File: src/rtl/pipeline_hazard_scoreboard.sv
// Hazard, forwarding and flush control for the 5-stage pipeline, with a
// scoreboard for the multi-cycle mul/div unit and a saturating stall counter.
module pipeline_hazard_scoreboard #(
  parameter int unsigned REG_AW      = 5,
  parameter int unsigned MD_LATENCY  = 4,
  parameter int unsigned STALL_CNT_W = 32
) (
  input  logic                   clk,
  input  logic                   reset,
  input  logic [REG_AW-1:0]      rs_decode,
  input  logic [REG_AW-1:0]      rt_decode,
  input  logic                   uses_rs_decode,
  input  logic                   uses_rt_decode,
  input  logic                   md_op_decode,
  input  logic [REG_AW-1:0]      rs_exe,
  input  logic [REG_AW-1:0]      rt_exe,
  input  logic [REG_AW-1:0]      wreg_dst_exe,
  input  logic                   reg_we_exe,
  input  logic                   is_load_exe,
  input  logic                   md_start_exe,
  input  logic                   branch_taken_exe,
  input  logic [REG_AW-1:0]      wreg_dst_dm,
  input  logic                   reg_we_dm,
  input  logic [REG_AW-1:0]      wreg_dst_wrbck,
  input  logic                   reg_we_wrbck,
  output logic                   stall_fetch,
  output logic                   stall_decode,
  output logic                   clear_exe,
  output logic                   flush_decode,
  output logic [1:0]             forward_srca_sel_exe,
  output logic [1:0]             forward_srcb_sel_exe,
  output logic                   md_busy,
  output logic                   md_wb_valid,
  output logic [REG_AW-1:0]      md_wb_dst,
  output logic [STALL_CNT_W-1:0] stall_count
);

  localparam int unsigned NUM_REGS = 2 ** REG_AW;
  localparam logic [3:0]  LAT      = 4'(MD_LATENCY);

  logic [3:0]             r_md_cnt;
  logic [NUM_REGS-1:0]    r_pending;
  logic [REG_AW-1:0]      r_md_wb_dst;
  logic [STALL_CNT_W-1:0] r_stall_count;

  logic w_md_busy;
  logic w_load_hz;
  logic w_sb_hz;
  logic w_stall;

  function automatic logic [1:0] fwd_sel(
    input logic [REG_AW-1:0] src,
    input logic [REG_AW-1:0] dst_dm,
    input logic              we_dm,
    input logic [REG_AW-1:0] dst_wb,
    input logic              we_wb
  );
    logic [1:0] sel;
    sel = 2'b00;
    if (src != '0 && src == dst_dm && we_dm)
      sel = 2'b10;
    else if (src != '0 && src == dst_wb && we_wb)
      sel = 2'b01;
    return sel;
  endfunction

  always_comb begin
    forward_srca_sel_exe = fwd_sel(rs_exe, wreg_dst_dm, reg_we_dm, wreg_dst_wrbck, reg_we_wrbck);
    forward_srcb_sel_exe = fwd_sel(rt_exe, wreg_dst_dm, reg_we_dm, wreg_dst_wrbck, reg_we_wrbck);
  end

  always_comb begin
    w_md_busy = (r_md_cnt != '0);
    w_load_hz = is_load_exe && reg_we_exe && (wreg_dst_exe != '0) &&
                ((uses_rs_decode && rs_decode == wreg_dst_exe) ||
                 (uses_rt_decode && rt_decode == wreg_dst_exe));
    // Pending bits stay set through the write-back cycle, so readers are
    // released only once the register file holds the MD result.
    w_sb_hz   = (uses_rs_decode && r_pending[rs_decode]) ||
                (uses_rt_decode && r_pending[rt_decode]) ||
                (md_op_decode && w_md_busy);
    w_stall   = (w_load_hz || w_sb_hz) && !branch_taken_exe;
  end

  always_comb begin
    stall_fetch  = w_stall;
    stall_decode = w_stall;
    clear_exe    = w_stall || branch_taken_exe;
    flush_decode = branch_taken_exe;
    md_busy      = w_md_busy;
    md_wb_valid  = (r_md_cnt == 4'd1);
    md_wb_dst    = r_md_wb_dst;
    stall_count  = r_stall_count;
  end

  always_ff @(posedge clk) begin
    if (reset) begin
      r_md_cnt      <= '0;
      r_pending     <= '0;
      r_md_wb_dst   <= '0;
      r_stall_count <= '0;
    end else begin
      if (w_stall && r_stall_count != '1)
        r_stall_count <= r_stall_count + STALL_CNT_W'(1);
      // Accept only when idle; a start while busy is dropped.
      if (w_md_busy) begin
        r_md_cnt <= r_md_cnt - 4'd1;
        if (r_md_cnt == 4'd1)
          r_pending[r_md_wb_dst] <= 1'b0;
      end else if (md_start_exe) begin
        r_md_cnt    <= LAT;
        r_md_wb_dst <= wreg_dst_exe;
        if (wreg_dst_exe != '0)
          r_pending[wreg_dst_exe] <= 1'b1;
      end
    end
  end

endmodule
File: config.mk
export PLATFORM = asap7
export DESIGN_NAME = pipeline_hazard_scoreboard
export DESIGN_NICKNAME = d
export VERILOG_FILES = /design/src/rtl/pipeline_hazard_scoreboard.sv
export SDC_FILE = /design/constraint.sdc
export NUM_CORES = 1
export LEC_CHECK = 0
export ABC_CLOCK_PERIOD_IN_PS = 375
export BUFFER_PORTS_ARGS = -buffer_cell BUFx2_ASAP7_75t_R
export CORE_AREA = 1 1 14.9 15.1
export CORNER = BC
export CTS_BUF_LIST = BUFx16f_ASAP7_75t_R
export CTS_CLUSTER_DIAMETER = 20
export DETAILED_ROUTE_END_ITERATION = 7
export DIE_AREA = 0 0 15.9 16.1
export HOLD_SLACK_MARGIN = 8.0
export PLACE_DENSITY = 0.65
export RECOVER_POWER = 50
export SYNTH_ARGS = -nofsm -noshare
export SYNTH_HDL_FRONTEND = slang
export SYNTH_SLANG_ARGS = --single-unit
File: constraint.sdc
# times in ps, capacitances in fF
create_clock -name clk -period 375 [get_ports clk]
set_input_delay 75 -clock clk [delete_from_list [all_inputs] [get_ports clk]]
set_output_delay 75 -clock clk [all_outputs]
set_load 3 [all_outputs]
==> results.md <==
* Status: finished, final reports clean
* Synth warn at 1
* Synthesized area per cell at around 0.12 sq um
* TritonCTS clock tree: done
* CP required at roughly 300 ps
* Switch Pwr at between 0.2 and 0.25 mW
* Clk buf depth at 2
* Post-CTS setup buffers at 0
* Register area share after synthesis at between 20 and 30%
* Final min period at 346.0 ps
* Hold-fix buffers at CTS at 0
* Die Ht at 16.10 um
* Routability Congestion at approximately 0.56
* Avg WL per Cell at 2.153 um
* Max Clock Freq at 2890 MHz
* Grt ovf at 0
* Hold Vio Cnt, Final at 0
* H-Tree Depth at 3
* Top FF cell, synth: DFFHQNx1
* Tightest Pin Transition at ~290 ps
* Fraction of layout cells with a size suffix above 1 at 34.14%
* Yosys reg bits at 73
* 1st-iter DRT viols at 193
* Design Power at 0.8743 mW
* I/O pin cnt at 93
* Setup TNS at 0 ps
* Sw frac at 28.24%
* CP startpoint kind: input port
* Setup CP Type: input port to output pin
* Count of cell types in the netlist at 37
* Ant. Diodes at 0
* Hpwl dp at roughly 1400 um
* Starting density of the core at 39.68%
* Vias at 6034
* Clk Latency, worst-skew pair at roughly 37 ps
* Num rows at 51
* Worst min path class: flip-flop to flip-flop
* Vias in the first global route at ~5600
* GRT Max-Usage Layer: M2
* Final setup vio count at 0
* First-pass GRT wire length at 2747 um
* CP max FO at 18
* Num CTS Buffers at 9
* Clock Tree Root: BUFx16f
* Drt pass-1 iters at 3
* Critical Path AT at about 270 ps
* Core area at 190.4 sq um
* CP Capture Type: output pin
* CTS resizes at 0
* GRT Util Overall at under 10%
* I/O Buffers at 92
* Clk slew on worst S/H paths at roughly 9.3 ps
* Sink Count at 73
* RSZ-0062 raised after global routing: no
* Global Route M2 Usage at 18.66%
* Storage cell area at 21.29 sq um
* Largest net degree at the start of global routing at 58
* Fin Clk Skew at 2.966 ps
* Static Leak at 55.49 nW
* Multi-input gate area at 47.15 sq um
* Layout area overhead at 13.59%
* Final period util at 92.27%
* Synth Cell Area at 75.52 sq um
* Drt total wl at 1740 um
* Sequential Power Share at 36.2%
* Commonest non-fill, non-tap cells in the layout: 93 x BUFx2, 82 x INVx1, 73 x DFFHQNx1
* Net count, final at 749
* Asr flop ratio synth at 0%
* Post-Synthesis Cells at around 630
* Max-slew headroom at ~11%
* Max_cap viols at 0
* # DRC at 0
* Pwr Density at between 10000 and 15000 nW/um^2
* Commonest non-fill, non-tap cell in the layout: BUFx2
* Post-synth net total at 673
* Die ar. at 256.0 sq um
* Final Max Tran Viols at 0
* Peak VDD IR at between 3 and 4 mV
* Global Route M3 Usage at between 10% and 20%
* Clk network pwr share at 43.2%
* M4 usage at 3.020%
* Int Power at 0.6274 mW
* Fillers at between 900 and 1000
* Vias/cell at 7.468
* Die Wd at 15.90 um
* Routed Antenna Nets at 0
* Comb pwr share at 20.6%
==> final cells by class <==
cell class,count,area share (%)
multi-input combinational,438,54.96
sequential,73,24.81
timing repair buffer,100,8.617
inverter,81,4.130
clock buffer,10,3.739
tap,102,3.467
clock inverter,4,0.2719
==> critical path, cell delays in order <==
cell and delay (ps):
BUFx2 16, BUFx3 28, NAND2x1 8, OA211x2 26, AO21x1 16, AO221x1 21, OA211x2 31, OA31x2 23
BUFx2 19
==> sequential cells by signal (all words and copies together) (netlist names) <==
register / count
md_wb_dst: 5
r_md_cnt: 4
stall_count: 32
r_pending: 32
==> synthesized netlist by cell type, types with 3 or more instances <==
cell type | count | area [sq um]
XNOR2x2 | 27 | 4.330
AND3x1 | 20 | 1.750
AND4x1 | 15 | 1.531
BUFx6f | 4 | 0.5832
BUFx12f | 3 | 0.7873
BUFx3 | 6 | 0.5249
NOR2x1 | 33 | 2.887
OR5x1 | 13 | 1.516
OA21x2 | 18 | 1.837
AOI22x1 | 3 | 0.4374
AND5x1 | 9 | 1.050
OR2x2 | 11 | 0.9623
NOR3x1 | 3 | 0.4811
AND2x2 | 25 | 2.187
OA211x2 | 34 | 3.966
OR4x1 | 19 | 1.939
INVx1 | 81 | 3.543
AOI221x1 | 3 | 0.6124
AO21x1 | 51 | 4.461
AOI21x1 | 25 | 2.916
DFFHQNx1 | 73 | 21.29
AO221x1 | 5 | 0.7290
OAI21x1 | 16 | 1.866
AOI211x1 | 6 | 1.050
BUFx2 | 21 | 1.531
OR3x1 | 35 | 3.062
NAND2x1 | 51 | 4.461
AO31x2 | 7 | 1.633
==> worst paths after layout <==
| check | from | to | depth (start not counted) | slack, ps |
|---|---|---|---|---|
| setup / recovery | rs_decode[1] | stall_fetch | 9 | 29 |
| hold / removal | r_pending[0] | r_pending[0] | 2 | 42 |
| setup reg to reg | r_md_cnt[0] | stall_count[24] | 7 | 89 |
| hold reg to reg | r_pending[0] | r_pending[0] | 2 | 42 |
==> metrics by stage <==
| stage | instances | utilization [%] | instance area, sq um | setup slack (ps) | hold WS [ps] |
|---|---|---|---|---|---|
| after floorplan | 627 | - | 75.52 | 27.88 | 40.20 |
| after global placement | 794 | 43.27 | 82.36 | 28.44 | 41.63 |
| after detailed placement | 794 | 43.27 | 82.36 | 25.44 | 41.75 |
| after CTS | 808 | 45.08 | 85.80 | 30.68 | 42.39 |
| after global routing | 808 | 45.07 | 85.79 | 23.55 | 44.46 |
| final | 808 | 45.07 | 85.79 | 29.00 | 42.39 |
==> routing by layer <==
| metal | up-vias | routed length, um | share of wire (%) |
|---|---|---|---|
| M7 | - | 0 | 0 |
| M6 | 0 | 0 | 0 |
| M5 | 0 | 38 | 2.2 |
| M4 | 46 | 184 | 11 |
| M3 | 398 | 838 | 48 |
| M2 | 3232 | 678 | 39 |
| M1 | 2358 | - | - |
==> logic make-up (layout without fill, tap and decap cells) <==
kind of cell / count (synthesis) / in the layout / share of synthesized area, %
flops: 73 / 73 / 28.19
xor+xnor: 27 / 27 / 5.734
simple gates: 240 / 240 / 30.19
compound gates: 171 / 171 / 26.51
buf+inv: 116 / 195 / 9.382
==> power by group through the flow <==
stage	Sequential, mW	Combinational, mW	Clock [mW]
after floorplan	0.322	0.154	0
after global placement	0.324	0.178	0
after detailed placement	0.324	0.179	0
after CTS	0.317	0.180	0.377
after global routing	0.317	0.187	0.387
final	0.317	0.180	0.377
(Power assumes the default switching activity.)
